### src/rtl/square_shift_add_pkg.sv
// Shared constants and types for the shift-add squarer.
// Q-format constants match the layernorm sqrt unit: root in Q2.10, square in Q4.20.
// Config macro: SQUARE_RADIX4_EN selects 2 multiplier bits per step (default 1).
package square_shift_add_pkg;

  localparam int unsigned FRAC_IN_DEF    = 10;
  localparam int unsigned RADICAND_FRAC  = 2 * FRAC_IN_DEF;
  localparam int unsigned ROOT_WIDTH_DEF = 12;
  localparam int unsigned OUT_WIDTH_DEF  = 24;

`ifdef SQUARE_RADIX4_EN
  localparam int unsigned BITS_PER_STEP = 2;
`else
  localparam int unsigned BITS_PER_STEP = 1;
`endif

  typedef enum logic [1:0] {
    StIdle,
    StCalc,
    StDone
  } sq_state_e;

  // Number of accumulate steps for a given root width.
  function automatic int unsigned num_steps(input int unsigned root_width);
    return root_width / BITS_PER_STEP;
  endfunction

endpackage

### src/rtl/square_pp_sel.sv
// Partial-product select: returns 0, 1x, 2x or 3x of mcand for a 2-bit selector.
// In radix-2 builds the upper select bit is tied low, so this reduces to an AND gate.
// Ports:
//   mcand  in   WIDTH    multiplicand
//   sel    in   2        multiplier digit
//   pp     out  WIDTH+2  selected partial product
module square_pp_sel #(
  parameter int unsigned WIDTH = 12
) (
  input  logic [WIDTH-1:0] mcand,
  input  logic [1:0]       sel,
  output logic [WIDTH+1:0] pp
);

  always_comb begin
    pp = '0;
    case (sel)
      2'b00:   pp = '0;
      2'b01:   pp = {2'b00, mcand};
      2'b10:   pp = {1'b0, mcand, 1'b0};
      default: pp = {2'b00, mcand} + {1'b0, mcand, 1'b0};
    endcase
  end

endmodule

### src/rtl/square_shift_add.sv
// Iterative shift-add squarer (inverse of the layernorm sqrt unit).
// Unsigned root in Q(ROOT_WIDTH-FRAC).FRAC in, root^2 with 2*FRAC fraction bits out.
// Fixed latency: valid_out rises num_steps+1 edges after accept, for every operand.
// Config macro: SQUARE_RADIX4_EN (radix-4 steps; ROOT_WIDTH must then be even).
// Ports:
//   clk, rst_n               clock, synchronous active-low reset
//   root_in, valid_in        operand and its valid
//   in_ready                 high in IDLE only
//   square_out, overflow_out result (saturated when OUT_WIDTH < 2*ROOT_WIDTH)
//   valid_out, out_ready     result handshake
module square_shift_add
  import square_shift_add_pkg::*;
#(
  parameter int unsigned ROOT_WIDTH = ROOT_WIDTH_DEF,
  parameter int unsigned OUT_WIDTH  = OUT_WIDTH_DEF
) (
  input  logic                  clk,
  input  logic                  rst_n,
  input  logic [ROOT_WIDTH-1:0] root_in,
  input  logic                  valid_in,
  output logic                  in_ready,
  output logic [OUT_WIDTH-1:0]  square_out,
  output logic                  overflow_out,
  output logic                  valid_out,
  input  logic                  out_ready
);

  localparam int unsigned AccW   = 2 * ROOT_WIDTH;
  localparam int unsigned NSteps = num_steps(ROOT_WIDTH);
  localparam int unsigned CntW   = $clog2(NSteps + 1);

  sq_state_e state_q, state_d;

  logic [ROOT_WIDTH-1:0] mcand_q, mcand_d;
  logic [ROOT_WIDTH-1:0] mplier_q, mplier_d;
  logic [AccW-1:0]       acc_q, acc_d;
  logic [CntW-1:0]       cnt_q, cnt_d;
  logic [OUT_WIDTH-1:0]  square_q, square_d;
  logic                  overflow_q, overflow_d;

  logic                  accept;
  logic                  calc_last;
  logic [1:0]            pp_sel;
  logic [ROOT_WIDTH+1:0] pp;
  logic [CntW:0]         shamt;
  logic [AccW-1:0]       pp_shifted;
  logic [OUT_WIDTH-1:0]  sat_square;
  logic                  sat_overflow;

  assign accept = valid_in & in_ready;
  // All partial products are in acc once cnt reaches NSteps; that cycle registers the result.
  assign calc_last = (cnt_q == CntW'(NSteps));

`ifdef SQUARE_RADIX4_EN
  assign pp_sel = mplier_q[1:0];
  assign shamt  = {cnt_q, 1'b0};
`else
  assign pp_sel = {1'b0, mplier_q[0]};
  assign shamt  = {1'b0, cnt_q};
`endif

  square_pp_sel #(
    .WIDTH(ROOT_WIDTH)
  ) u_pp_sel (
    .mcand(mcand_q),
    .sel  (pp_sel),
    .pp   (pp)
  );

  assign pp_shifted = AccW'(pp) << shamt;

  // Output formatting: pass-through when wide enough, otherwise saturate.
  if (OUT_WIDTH >= AccW) begin : g_no_sat
    assign sat_square   = OUT_WIDTH'(acc_q);
    assign sat_overflow = 1'b0;
  end else begin : g_sat
    assign sat_overflow = |acc_q[AccW-1:OUT_WIDTH];
    assign sat_square   = sat_overflow ? '1 : acc_q[OUT_WIDTH-1:0];
  end

  // FSM state register.
  always_ff @(posedge clk) begin
    if (!rst_n) begin
      state_q <= StIdle;
    end else begin
      state_q <= state_d;
    end
  end

  // FSM next state.
  always_comb begin
    state_d = state_q;
    case (state_q)
      StIdle:  if (accept) state_d = StCalc;
      StCalc:  if (calc_last) state_d = StDone;
      StDone:  if (out_ready) state_d = StIdle;
      default: state_d = StIdle;
    endcase
  end

  // FSM outputs, decoded from the state register.
  always_comb begin
    in_ready  = (state_q == StIdle);
    valid_out = (state_q == StDone);
  end

  // Datapath next state.
  always_comb begin
    mcand_d    = mcand_q;
    mplier_d   = mplier_q;
    acc_d      = acc_q;
    cnt_d      = cnt_q;
    square_d   = square_q;
    overflow_d = overflow_q;
    case (state_q)
      StIdle: begin
        if (accept) begin
          mcand_d  = root_in;
          mplier_d = root_in;
          acc_d    = '0;
          cnt_d    = '0;
        end
      end
      StCalc: begin
        if (calc_last) begin
          square_d   = sat_square;
          overflow_d = sat_overflow;
        end else begin
          acc_d    = acc_q + pp_shifted;
          mplier_d = mplier_q >> BITS_PER_STEP;
          cnt_d    = cnt_q + 1'b1;
        end
      end
      default: ;
    endcase
  end

  always_ff @(posedge clk) begin
    if (!rst_n) begin
      mcand_q    <= '0;
      mplier_q   <= '0;
      acc_q      <= '0;
      cnt_q      <= '0;
      square_q   <= '0;
      overflow_q <= 1'b0;
    end else begin
      mcand_q    <= mcand_d;
      mplier_q   <= mplier_d;
      acc_q      <= acc_d;
      cnt_q      <= cnt_d;
      square_q   <= square_d;
      overflow_q <= overflow_d;
    end
  end

  assign square_out   = square_q;
  assign overflow_out = overflow_q;

endmodule
### config.mk
export PLATFORM = asap7
export DESIGN_NAME = square_shift_add
export DESIGN_NICKNAME = d
export VERILOG_FILES = /design/src/rtl/square_shift_add_pkg.sv /design/src/rtl/square_pp_sel.sv /design/src/rtl/square_shift_add.sv
export SDC_FILE = /design/constraint.sdc
export NUM_CORES = 1
export LEC_CHECK = 0
export ABC_AREA = 1
export BUFFER_PORTS_ARGS = -buffer_cell BUFx2_ASAP7_75t_R
export CORE_ASPECT_RATIO = 1.4
export CORE_MARGIN = 1
export CORE_UTILIZATION = 58
export CORNER = BC
export CTS_BUF_LIST = BUFx8_ASAP7_75t_R
export CTS_CLUSTER_SIZE = 16
export DETAILED_ROUTE_END_ITERATION = 12
export PLACE_DENSITY = 0.84
export SYNTH_ARGS = -nofsm -noshare
export SYNTH_HDL_FRONTEND = slang
export SYNTH_SLANG_ARGS = --single-unit
### constraint.sdc
# times in ps, capacitances in fF
create_clock -name clk -period 340 [get_ports clk]
set_input_delay 34 -clock clk [delete_from_list [all_inputs] [get_ports clk]]
set_output_delay 34 -clock clk [all_outputs]
set_load 0.5 [all_outputs]
==> results of run 1 <==
[state kept, by name (all words and copies together) (netlist names)]
name,flops
acc_q,24
state_q,2
square_out,24
cnt_q,4
mcand_q,12
mplier_q,12
[worst paths after layout]
path | cells after the start | start | slack (ps) | endpoint
hold / removal | 2 | root_in[8] | 6 | mcand_q[8]
hold reg to reg | 3 | mplier_q[11] | 49 | mplier_q[11]
setup / recovery | 17 | mplier_q[0] | 6 | acc_q[18]
setup reg to reg | 17 | mplier_q[0] | 6 | acc_q[18]
[per-layer routing]
metal,vias to the layer above,share of wire
M1,3178,-
M2,4278,0.34
M3,322,0.56
M4,45,0.077
M5,0,0.022
M6,0,0
M7,-,0
[per-stage QoR]
step / hold WS (ps) / TNS (ps) / std cells / util
after floorplan: 39.57 / 0 / 940 / -
after global placement: 47.15 / 0 / 1083 / 0.6139
after detailed placement: 47.47 / 0 / 1083 / 0.6139
after CTS: 5.071 / 0 / 1098 / 0.6258
after global routing: 3.597 / -3.936 / 1120 / 0.6384
final: 6.224 / 0 / 1120 / 0.6384
[report_power, final]
group	switching (mW)	total, mW	internal, mW
clock	0.149	0.282	0.133
combinational	0.233	0.372	0.138
sequential	0.0201	0.393	0.373
total	0.403	1.05	0.644
[final cells by class]
| class | count | area [um^2] | share of cell area |
|---|---|---|---|
| multi-input cells | 668 | 72.61 | 0.6267 |
| well taps | 118 | 3.441 | 0.02970 |
| flip-flops and latches | 78 | 22.77 | 0.1966 |
| tie cells | 1 | 0.04374 | 0.0003775 |
| clock buffers | 9 | 1.575 | 0.01359 |
| clock inverters | 6 | 0.5832 | 0.005033 |
| repair buffers | 93 | 8.150 | 0.07034 |
| inverters | 147 | 6.692 | 0.05776 |
[cell usage after synthesis, types with 14 or more instances]
master and number:
INVx1 137, AOI21x1 125, NAND2x1 113, OAI21x1 111, NOR2x1 88, DFFHQNx1 78
OA21x2 71, AO21x1 34, BUFx2 32, NAND3x1 25, OA211x2 16, XOR2x2 15
AND2x2 14
[timing repair]
| item | 4_1_cts | 5_1_grt |
|---|---|---|
| hold buffers | 0 | 0 |
| setup endpoints to repair | 1 | 10 |
| gates resized for setup | 1 | 6 |
| setup buffers | 0 | 22 |
| pin swaps | 0 | 17 |
[cell families (layout without fill, tap and decap cells)]
kind of cell    count (synthesis)  in the layout  share of synthesized area
simple gates                  287            287                     0.2731
flops                          78             78                     0.2136
xor+xnor                       16             16                    0.02424
fa+ha+maj                       2              2                   0.003150
other cells                     1              1                  0.0004108
buf+inv                       193            255                     0.1046
compound gates                363            363                     0.3809
==> results.md, run 1 <==
| Step | Metric | Reported |
| --- | --- | --- |
| outcome | Status | complete, no violations |
| synthesis | Syn avg cell area | 0.1133 um^2 |
| routing | Number of nets with antenna violations after detailed routing | 0 |
| global routing | Wire length of the first global-routing pass | 3434 um |
| critical path | Critical Setup Path Class | register to register |
| synthesis | Most instantiated flip-flop cell in the synthesis netlist | DFFHQNx1 |
| layout | Syn-to-layout area delta | 8.833% |
| clock tree | TritonCTS clock tree | done |
| critical path | Slowest cell on crit path | DFFHQNx2 |
| routing | Routed length per instance | 1.912 um |
| global routing | Grt M4 use | 0.02130 |
| layout | Most frequent standard cell in the layout excluding fill and tap cells | INVx1 |
| clock tree | Clock sink count | 78 |
| global routing | Total routing resource utilization after global routing | 0.1100 |
| layout | Post-layout nets | 1015 |
| synthesis | Sequential share of the synthesized area | 0.2136 |
| routing | M2 WL | 720 um |
| layout | Top library cells by usage in the layout, fill and taps aside | 137 x INVx1, 125 x AOI21x1, 112 x NAND2x1, 111 x OAI21x1, 88 x NOR2x1 |
| critical path | Data arrival time at the worst-slack endpoint | 362 ps |
| routing | Final Routed Wirelength | 2141 um |
| routing | M4 wire len | 164 um |
| synthesis | Cell area after technology mapping | 106.5 um^2 |
| synthesis | Distinct cell type count of the synthesized netlist | 42 |
| global routing | Busiest layer in global routing | M3 |
| sta | Final worst-path cycle share | 0.9811 |
| global routing | Vias in the first global route | 7343 |
| synthesis | Largest area contributor in the synthesized netlist | DFFHQNx1 |
| floorplan | Chip width | 13.45 um |
| critical path | Bufs and invs on worst path | 3 |
| synthesis | Mapped Cells | 940 |
| layout | Diodes inserted | 0 |
| floorplan | I/O pin count | 43 |
| global routing | Maximum number of pins on one net before global-route repair | 54 |
| synthesis | Synthesized flop and latch total | 78 |
| floorplan | Cell Rows | 59 |
| clock tree | Maximum buffer depth of the clock tree | 2 |
| routing | Number of detailed-routing iterations run before antenna repair | 4 |
| synthesis | Area share of the largest cell type after synthesis | 0.2136 |
| power and ir drop | Sum of internal, switching and leakage power | 1.047 mW |
| critical path | Ordered cell list for the critical path | BUFx3 > BUFx3 > OAI21x1 > AOI21x1 > OAI21x1 > BUFx6f > NAND3x1 > AOI21x1 > NOR2x1 > NAND2x1 > OAI21x1 > NOR2x1 > AOI21x1 > AND2x4 > OAI21x1 > NAND2x1 > AOI21x1 |
| power and ir drop | Power per standard cell area | 9038 nW/um^2 |
| sta | Max Clock Freq | 2998 MHz |
| critical path | Endpoint type of the worst setup path | register |
| critical path | Required time of the critical path | 369 ps |
| global routing | M3 track demand over resource in global routing | 0.2531 |
| clock tree | Root cell of the clock tree | BUFx8 |
| routing | Number of DRC violations after detailed routing | 0 |
| floorplan | Starting density of the core | 0.5866 |
| routing | Number of vias per cell | 6.985 |
| placed design | Post-placement cell area | 111.4 um^2 |
| routing | Vias after detailed routing | 7823 |
| clock tree | TritonCTS Buffers | 9 |
| placed design | Count of input and output buffers | 41 |
| placed design | Routability-driven placement congestion ratio | 0.5905 |
| power and ir drop | Maximum vdd ir drop | 2.945 mV |
| critical path | Critical path's top delay family | compound AO/OA/AOI/OAI gates |
| clock tree | Source-to-sink clock delay at the later pin of the worst-skew pair | 43 ps |
| synthesis | Synthesized netlist net count | 957 |
| floorplan | Die area | 242.5 um^2 |
| synthesis | Yosys warning total | 1 |
| sta | Worst max-slew margin expressed relative to the limit | 0.5542 |
| min path | HP Class | input pin to register |
| layout | FILL cells | 962 |
| layout | Share of final-layout standard cells stronger than drive strength 1 | 0.2645 |
| global routing | Global routing usage on M2 | 0.2280 |
| sta | Final hold viol count | 0 |
| flow run | Maximum Capacitance Violations | 0 |
| critical path | Crit-path max FO | 4 |
| clock tree | Number of levels the H-tree was split into | 3 |
| routing | Routed wl M3 | 1207 um |
| sta | Final count of pins violating max slew | 0 |
| critical path | Delay of the slowest cell on the worst path | 50 ps |
| floorplan | Height of the chip | 18.03 um |
| sta | Final critical path time including I/O delays and setup | 333.6 ps |
| critical path | Category of the worst setup path launch point | register |
| placed design | Pre-CTS setup slack | 6.314 ps |
| synthesis | Post-synth ARST share | 0 |
| routing | Violation count after the first detailed-route iteration | 123 |
| clock tree | Clock transition at the register clock pins on the worst setup and hold paths after CTS | 15 ps |
| power and ir drop | Leakage power | 77.55 nW |
| placed design | Placed wire-length estimate after detailed placement | 1718 um |
| sta | Final setup skew | 3.433 ps |
| sta | Slack of the critical path | 6.412 ps |
| sta | Final-report setup violation count | 0 |
| sta | Pin slew with the least headroom to its limit | 142.7 ps |
| layout | Post-Layout Inst Area | 115.9 um^2 |
| global routing | Gr ovfl total | 0 |
| floorplan | Core region area | 181.5 um^2 |
| synthesis | Cells taking the most area after synthesis | DFFHQNx1 21%, AOI21x1 14%, OAI21x1 12% |
No activity file was read; power rests on OpenSTA's default activity.
==> run 2, diff against run 1 <==
--- a/config.mk
+++ b/config.mk
@@ -14,7 +14,9 @@
 export CTS_BUF_LIST = BUFx8_ASAP7_75t_R
 export CTS_CLUSTER_SIZE = 16
 export DETAILED_ROUTE_END_ITERATION = 12
+export GPL_TIMING_DRIVEN = 0
 export PLACE_DENSITY = 0.84
+export RECOVER_POWER = 100
 export SYNTH_ARGS = -nofsm -noshare
 export SYNTH_HDL_FRONTEND = slang
 export SYNTH_SLANG_ARGS = --single-unit
==> results.md, run 2 (synthesized netlist as in run 1, its figures left out) <==
| Step | Metric | Reported |
| --- | --- | --- |
| sta | Final setup skew | 4.461 ps |
| floorplan | Starting density of the core | 0.5866 |
| layout | Most frequent standard cell in the layout excluding fill and tap cells | INVx1 |
| critical path | Most repeated library cell on the critical path | AOI21x1 |
| sta | Worst max-slew margin expressed relative to the limit | 0.7749 |
| clock tree | Root cell of the clock tree | BUFx8 |
| critical path | Endpoint type of the worst setup path | register |
| routing | Number of DRC violations after detailed routing | 0 |
| min path | Min-Delay Path Depth | 2 |
| sta | Final worst-path cycle share | 0.9991 |
| clock tree | TritonCTS clock tree | done |
| routing | Routed length per instance | 2.045 um |
| floorplan | Cell Rows | 59 |
| sta | Final-report setup violation count | 0 |
| critical path | R2R cell count | 18 |
| critical path | R2R setup slack | 0.3 ps |
| sta | Pin slew with the least headroom to its limit | 72.04 ps |
| critical path | Ordered cell list for the critical path | BUFx6f > INVx8 > BUFx3 > OAI21x1 > AOI21x1 > OAI21x1 > NAND3x1 > INVx1 > NAND2x1 > NAND2x1 > NOR2x1 > NOR2x1 > AOI21x1 > AOI21x1 > OAI21x1 > OR2x2 > NAND2x1 > AOI21x1 |
| placed design | Routability-driven placement congestion ratio | 0.6116 |
| floorplan | Core region area | 181.5 um^2 |
| layout | Syn-to-layout area delta | 11.31% |
| global routing | Maximum number of pins on one net before global-route repair | 15 |
| critical path | Reg-to-Reg End | acc_q[16] |
| sta | Final count of pins violating max slew | 0 |
| routing | Vias after detailed routing | 8145 |
| power and ir drop | Leakage power | 80.31 nW |
| critical path | Worst R2R Start | cnt_q[0] |
| routing | Final Routed Wirelength | 2346 um |
| floorplan | I/O pin count | 43 |
| layout | Share of final-layout standard cells stronger than drive strength 1 | 0.2828 |
| sta | Max Clock Freq | 2944 MHz |
| critical path | Crit-path max FO | 5 |
| placed design | Count of placed standard cells including taps | 1098 |
| critical path | Bufs and invs on worst path | 4 |
| routing | Number of vias per cell | 7.101 |
| sta | Final critical path time including I/O delays and setup | 339.7 ps |
| layout | Diodes inserted | 0 |
| clock tree | Maximum buffer depth of the clock tree | 2 |
| layout | Final instance count without filler cells | 1147 |
| global routing | Wire length of the first global-routing pass | 3649 um |
| min path | Worst Hold Path EP | mcand_q[6] |
| global routing | Gr ovfl total | 0 |
| clock tree | Clock sink count | 78 |
| global routing | Total routing resource utilization after global routing | 0.1191 |
| critical path | Category of the worst setup path launch point | register |
| floorplan | Height of the chip | 18.03 um |
| layout | Top library cells by usage in the layout, fill and taps aside | 137 x INVx1, 125 x AOI21x1, 112 x NAND2x1, 111 x OAI21x1, 87 x NOR2x1 |
| power and ir drop | Maximum vdd ir drop | 2.727 mV |
| sta | Final hold viol count | 0 |
| critical path | Critical Setup Path Class | register to register |
| placed design | Post-placement cell area | 112.8 um^2 |
| layout | Post-Layout Inst Area | 118.5 um^2 |
| layout | Core utilization of the finished layout | 0.6529 |
| sta | Setup repair after global routing missed its margin | true |
| critical path | Delay of the slowest cell on the worst path | 39 ps |
| critical path | Slowest cell on crit path | DFFHQNx1 |
| flow run | Maximum Capacitance Violations | 0 |
| global routing | Vias in the first global route | 7503 |
| clock tree | Source-to-sink clock delay at the later pin of the worst-skew pair | 44 ps |
| sta | Post-route worst hold slack | 6.362 ps |
| outcome | Status | complete, no violations |
| placed design | Count of input and output buffers | 40 |
| critical path | Required time of the critical path | 370 ps |
| floorplan | Die area | 242.5 um^2 |
| routing | Number of nets with antenna violations after detailed routing | 0 |
| floorplan | Chip width | 13.45 um |
| min path | Hold_sp | root_in[6] |
| placed design | Placed wire-length estimate after detailed placement | 1908 um |
| min path | HP Class | input pin to register |
| critical path | Critical path's top delay family | compound AO/OA/AOI/OAI gates |
| placed design | Pre-CTS setup slack | -16.42 ps |
| clock tree | TritonCTS Buffers | 9 |
| routing | Number of detailed-routing iterations run before antenna repair | 4 |
| layout | Post-layout nets | 1042 |
| clock tree | Clock transition at the register clock pins on the worst setup and hold paths after CTS | 15 ps |
| routing | Violation count after the first detailed-route iteration | 107 |
| sta | Slack of the critical path | 0.3151 ps |
| clock tree | Count of hold-fix buffers inserted at cts | 0 |
| critical path | Data arrival time at the worst-slack endpoint | 369 ps |
| clock tree | Number of levels the H-tree was split into | 3 |
| power and ir drop | Power per standard cell area | 8990 nW/um^2 |
[run 2: cell types whose count changed in the layout (fill, tap and decap cells not counted), moves of 2 or more]
cell	delta
DFFHQNx1	+2
BUFx4f	-2
BUFx2	+32
DFFHQNx2	-2
BUFx5	+2
BUFx6f	-3
BUFx3	-8
BUFx12f	+3
BUFx4	+2
[run 2: worst max path at each step]
stage / start / to / slack, ps / cells past startpoint
floorplan: cnt_q[0] / acc_q[16] / 11 / 19
global placement: cnt_q[0] / acc_q[16] / -13 / 19
detailed placement: cnt_q[0] / acc_q[16] / -16 / 19
CTS: cnt_q[0] / acc_q[16] / 2 / 19
global route: cnt_q[0] / acc_q[16] / -8 / 18
finish: cnt_q[0] / acc_q[16] / 0.3 / 18
[run 2: metal layers]
metal  wire length [um]  vias to the layer above  track usage
M7                    0                        -            0
M6                    0                        2            0
M5                   54                        2      0.02521
M4                  173                       50      0.02130
M3                 1355                      430       0.2835
M2                  762                     4429       0.2394
M1                    -                     3232            -
[run 2: timing repair]
action                                  CTS  global route
pin swaps                                 4            25
endpoints found under the setup margin    4             7
setup buffers                             1            32
gates cloned                              0             1
resized for setup                         2             2
[run 2: through the flow]
step / total power [mW] / setup TNS [ps]
floorplan: 0.7199 / 0
global placement: 0.7589 / -25.90
detailed placement: 0.7620 / -36.61
CTS: 1.034 / 0
global route: 1.090 / -19.29
finish: 1.065 / 0
[run 2: cell type report]
type	count	area (um^2)
Buffer	46	4.549
Clock buffer	9	1.575
Clock inverter	6	0.7727
Fill cell	907	63.00
Inverter	147	6.692
Multi-Input combinational cell	668	72.67
Sequential cell	78	22.74
Tap cell	118	3.441
Tie cell	1	0.04374
Timing Repair Buffer	74	6.022
[run 2: power breakdown]
group          total [mW]  switching [mW]  leakage [nW]  internal (mW)
logic               0.394           0.244          65.7          0.150
registers           0.391          0.0187          12.8          0.373
clock network       0.280           0.148          1.81          0.132
==> run 3, diff against run 2 <==
--- a/config.mk
+++ b/config.mk
@@ -5,7 +5,6 @@
 export SDC_FILE = /design/constraint.sdc
 export NUM_CORES = 1
 export LEC_CHECK = 0
-export ABC_AREA = 1
 export BUFFER_PORTS_ARGS = -buffer_cell BUFx2_ASAP7_75t_R
 export CORE_ASPECT_RATIO = 1.4
 export CORE_MARGIN = 1
@@ -15,8 +14,8 @@
 export CTS_CLUSTER_SIZE = 16
 export DETAILED_ROUTE_END_ITERATION = 12
 export GPL_TIMING_DRIVEN = 0
-export PLACE_DENSITY = 0.84
-export RECOVER_POWER = 100
+export PLACE_DENSITY = 0.85
+export RECOVER_POWER = 50
 export SYNTH_ARGS = -nofsm -noshare
 export SYNTH_HDL_FRONTEND = slang
 export SYNTH_SLANG_ARGS = --single-unit
==> constraint.sdc (replaced) <==
# times in ps, capacitances in fF
create_clock -name clk -period 410 [get_ports clk]
set_input_delay 41 -clock clk [delete_from_list [all_inputs] [get_ports clk]]
set_output_delay 41 -clock clk [all_outputs]
set_load 0.5 [all_outputs]
==> results.md, run 3 <==
| Step | Metric | Reported |
| --- | --- | --- |
| power and ir drop | Fraction of power spent switching nets | 0.3088 |
| global routing | Vias in the first global route | 6947 |
| clock tree | Post-cts gate resize count | 0 |
| critical path | R2R cell count | 13 |
| critical path | Bufs and invs on worst path | 1 |
| floorplan | Height of the chip | 16.96 um |
| routing | Vias after detailed routing | 7306 |
| placed design | Routability-driven placement congestion ratio | 0.6167 |
| routing | Number of nets with antenna violations after detailed routing | 0 |
| synthesis | Largest area contributor in the synthesized netlist | DFFHQNx1 |
| sta | Final count of pins violating max slew | 0 |
| power and ir drop | Fraction of power consumed by the clock network | 0.328 |
| routing | M2 WL | 647 um |
| critical path | R2R setup slack | 23 ps |
| power and ir drop | Leakage power | 68.12 nW |
| clock tree | Clock transition at the register clock pins on the worst setup and hold paths after CTS | 14 ps |
| clock tree | Clock sink count | 78 |
| synthesis | Cells taking the most area after synthesis | DFFHQNx1 25%, OA211x2 8.7%, NAND2x1 5.9% |
| critical path | Most repeated library cell on the critical path | MAJx2 |
| floorplan | Core region area | 158.0 um^2 |
| sta | Setup repair after global routing missed its margin | false |
| routing | Final Routed Wirelength | 2199 um |
| routing | Violation count after the first detailed-route iteration | 218 |
| power and ir drop | Power per standard cell area | 7025 nW/um^2 |
| routing | Number of DRC violations after detailed routing | 0 |
| critical path | Reg-to-Reg End | acc_q[22] |
| clock tree | TritonCTS Buffers | 9 |
| critical path | Worst setup startpoint | cnt_q[2] |
| synthesis | Most instantiated flip-flop cell in the synthesis netlist | DFFHQNx1 |
| synthesis | Commonest cells post-synth | 78 x DFFHQNx1, 69 x INVx1, 69 x OA211x2, 63 x NAND2x1, 44 x AND2x2 |
| power and ir drop | Sequential power share | 0.436 |
| synthesis | Area share of the largest cell type after synthesis | 0.2454 |
| global routing | Wire length of the first global-routing pass | 3407 um |
| layout | Post-layout nets | 812 |
| placed design | Count of input and output buffers | 41 |
| layout | Syn-to-layout area delta | 9.013% |
| sta | Final worst-path cycle share | 0.9436 |
| synthesis | Mapped Cells | 743 |
| synthesis | Post-synth ARST share | 0 |
| layout | Top library cells by usage in the layout, fill and taps aside | 82 x BUFx2, 78 x DFFHQNx1, 69 x INVx1, 69 x OA211x2, 63 x NAND2x1 |
| critical path | Worst R2R Start | cnt_q[2] |
| sta | Max Clock Freq | 2585 MHz |
| floorplan | Starting density of the core | 0.5867 |
| routing | Number of detailed-routing iterations run before antenna repair | 6 |
| global routing | Gr ovfl total | 0 |
| critical path | Critical Setup Path Class | register to register |
| clock tree | Number of levels the H-tree was split into | 3 |
| power and ir drop | Maximum vdd ir drop | 3.486 mV |
| min path | HP Class | input pin to register |
| critical path | Delay of the slowest cell on the worst path | 49 ps |
| clock tree | Root cell of the clock tree | BUFx8 |
| critical path | Critical path's top delay family | compound AO/OA/AOI/OAI gates |
| layout | Most frequent standard cell in the layout excluding fill and tap cells | BUFx2 |
| floorplan | I/O pin count | 43 |
| clock tree | Setup Buffers After CTS | 0 |
| synthesis | Distinct cell type count of the synthesized netlist | 46 |
| clock tree | Source-to-sink clock delay at the later pin of the worst-skew pair | 42 ps |
| synthesis | Count leader, synth | DFFHQNx1 |
| routing | M4 wire len | 214 um |
| critical path | Data arrival time at the worst-slack endpoint | 420 ps |
| global routing | Maximum number of pins on one net before global-route repair | 14 |
| synthesis | Sequential share of the synthesized area | 0.2454 |
| clock tree | Maximum buffer depth of the clock tree | 2 |
| critical path | Ordered cell list for the critical path | INVx1 > OR5x1 > NOR2x1 > AND2x2 > FAx1 > MAJx2 > MAJx2 > OA211x2 > OAI21x1 > AO221x1 > OA21x2 > XNOR2x1 > AO32x1 |
| synthesis | Synthesized netlist net count | 760 |
| critical path | Slowest cell on crit path | DFFHQNx1 |
| floorplan | Chip width | 12.68 um |
| global routing | Total routing resource utilization after global routing | 0.1229 |
| sta | Pin slew with the least headroom to its limit | 63.27 ps |
| power and ir drop | P_sw | 0.2192 mW |
| synthesis | Syn avg cell area | 0.1247 um^2 |
| sta | Final setup skew | 3.249 ps |
| routing | Routed length per instance | 2.419 um |
| layout | Share of final-layout standard cells stronger than drive strength 1 | 0.4543 |
| sta | Final critical path time including I/O delays and setup | 386.9 ps |
| routing | Routed wl M3 | 1221 um |
| critical path | Termination of the worst setup path | acc_q[22] |
| floorplan | Die area | 215.1 um^2 |
| critical path | Category of the worst setup path launch point | register |
| outcome | Status | complete, no violations |
| synthesis | Cell area after technology mapping | 92.69 um^2 |
| sta | Final-report setup violation count | 0 |
| power and ir drop | Sum of internal, switching and leakage power | 0.7098 mW |
| sta | Final hold viol count | 0 |
| floorplan | Cell Rows | 55 |
| critical path | Required time of the critical path | 443 ps |
| flow run | Maximum Capacitance Violations | 0 |
| critical path | Crit-path max FO | 9 |
| synthesis | Yosys warning total | 1 |
| synthesis | Synthesized flop and latch total | 78 |
| clock tree | Count of hold-fix buffers inserted at cts | 0 |
| routing | Number of vias per cell | 8.037 |
| routing | Highest metal layer with signal wires | M5 |
| sta | Fin Setup TNS | 0 ps |
| critical path | Endpoint type of the worst setup path | register |
| layout | Diodes inserted | 0 |
| power and ir drop | Combinational power share | 0.236 |
| sta | Worst max-slew margin expressed relative to the limit | 0.8023 |
| power and ir drop | Internal Pwr Total | 0.4905 mW |
| clock tree | TritonCTS clock tree | done |
| placed design | Placed wire-length estimate after detailed placement | 1767 um |
| critical path | Total number of cells along the worst setup path | 13 |
-- run 3: changes by cell type after synthesis, sizes merged, moves of 24 or more --
cell,change
OR2,+26
NAND2,-56
OA21,-35
AOI21,-117
INV,-77
NOR2,-66
NAND3,-24
AND2,+29
OAI21,-99
OA211,+53
XNOR2,+31
-- run 3: per-layer routing --
| layer | GRT usage | up-vias |
|---|---|---|
| M4 | 0.02968 | 113 |
| M2 | 0.2245 | 3923 |
| M5 | 0.04686 | 0 |
| M6 | 0 | 0 |
| M1 | - | 2767 |
| M7 | 0 | - |
| M3 | 0.2899 | 503 |
-- run 3: kinds of logic after synthesis --
family / synth area share
simple gates: 0.2474
compound gates: 0.3388
buf+inv: 0.07975
flops: 0.2454
xor+xnor: 0.06465
fa+ha+maj: 0.02344
other cells: 0.0004719
-- run 3: stage by stage --
step                worst slack, ps  cells  hold slack [ps]  area [um^2]    util
finish                        23.13    909            16.28        101.0  0.6396
global route                  13.90    909            15.39        101.0  0.6396
CTS                           26.86    909            15.94        101.1  0.6397
detailed placement            25.41    894            39.29        98.88  0.6259
global placement              26.53    894            39.43        98.88  0.6259
floorplan                     62.07    743            38.22        92.69       -
-- run 3: cell type report --
type,instances,area [um^2]
buffer,51,4.272
clock buffer,10,1.750
clock inverter,5,0.4228
fill,813,56.93
inverter,70,3.106
multi-input combinational,543,62.50
sequential,78,22.74
tap,110,3.208
tie,1,0.04374
timing repair buffer,41,2.989
-- run 3: power by group through the flow --
stage	registers, mW	clock network, mW	logic [mW]
3_3_place_gp	0.318	0	0.163
5_1_grt	0.310	0.240	0.173
2_1_floorplan	0.318	0	0.142
3_5_place_dp	0.319	0	0.165
6_report	0.309	0.233	0.167
4_1_cts	0.310	0.233	0.166
-- run 3: worst reg2reg max path, stage by stage (launching register included) --
cell      delay (ps)
DFFHQNx1          49
INVx1             30
OR5x1             49
NOR2x1            22
AND2x2            21
FAx1              19
MAJx2             28
MAJx2             21
OA211x2           27
OAI21x1           22
AO221x1           36
OA21x2            20
XNOR2x1           16
AO32x1            19
-- run 3: worst min path at each step --
| stage | start | to | slack [ps] | cells after the start |
|---|---|---|---|---|
| 3_3_place_gp | mplier_q[5] | mplier_q[5] | 39 | 1 |
| 3_5_place_dp | mplier_q[5] | mplier_q[5] | 39 | 1 |
| 4_1_cts | out_ready | state_q[1] | 16 | 3 |
| 6_report | out_ready | state_q[1] | 16 | 3 |
| 2_1_floorplan | mplier_q[10] | mplier_q[10] | 38 | 1 |
| 5_1_grt | out_ready | state_q[1] | 15 | 3 |
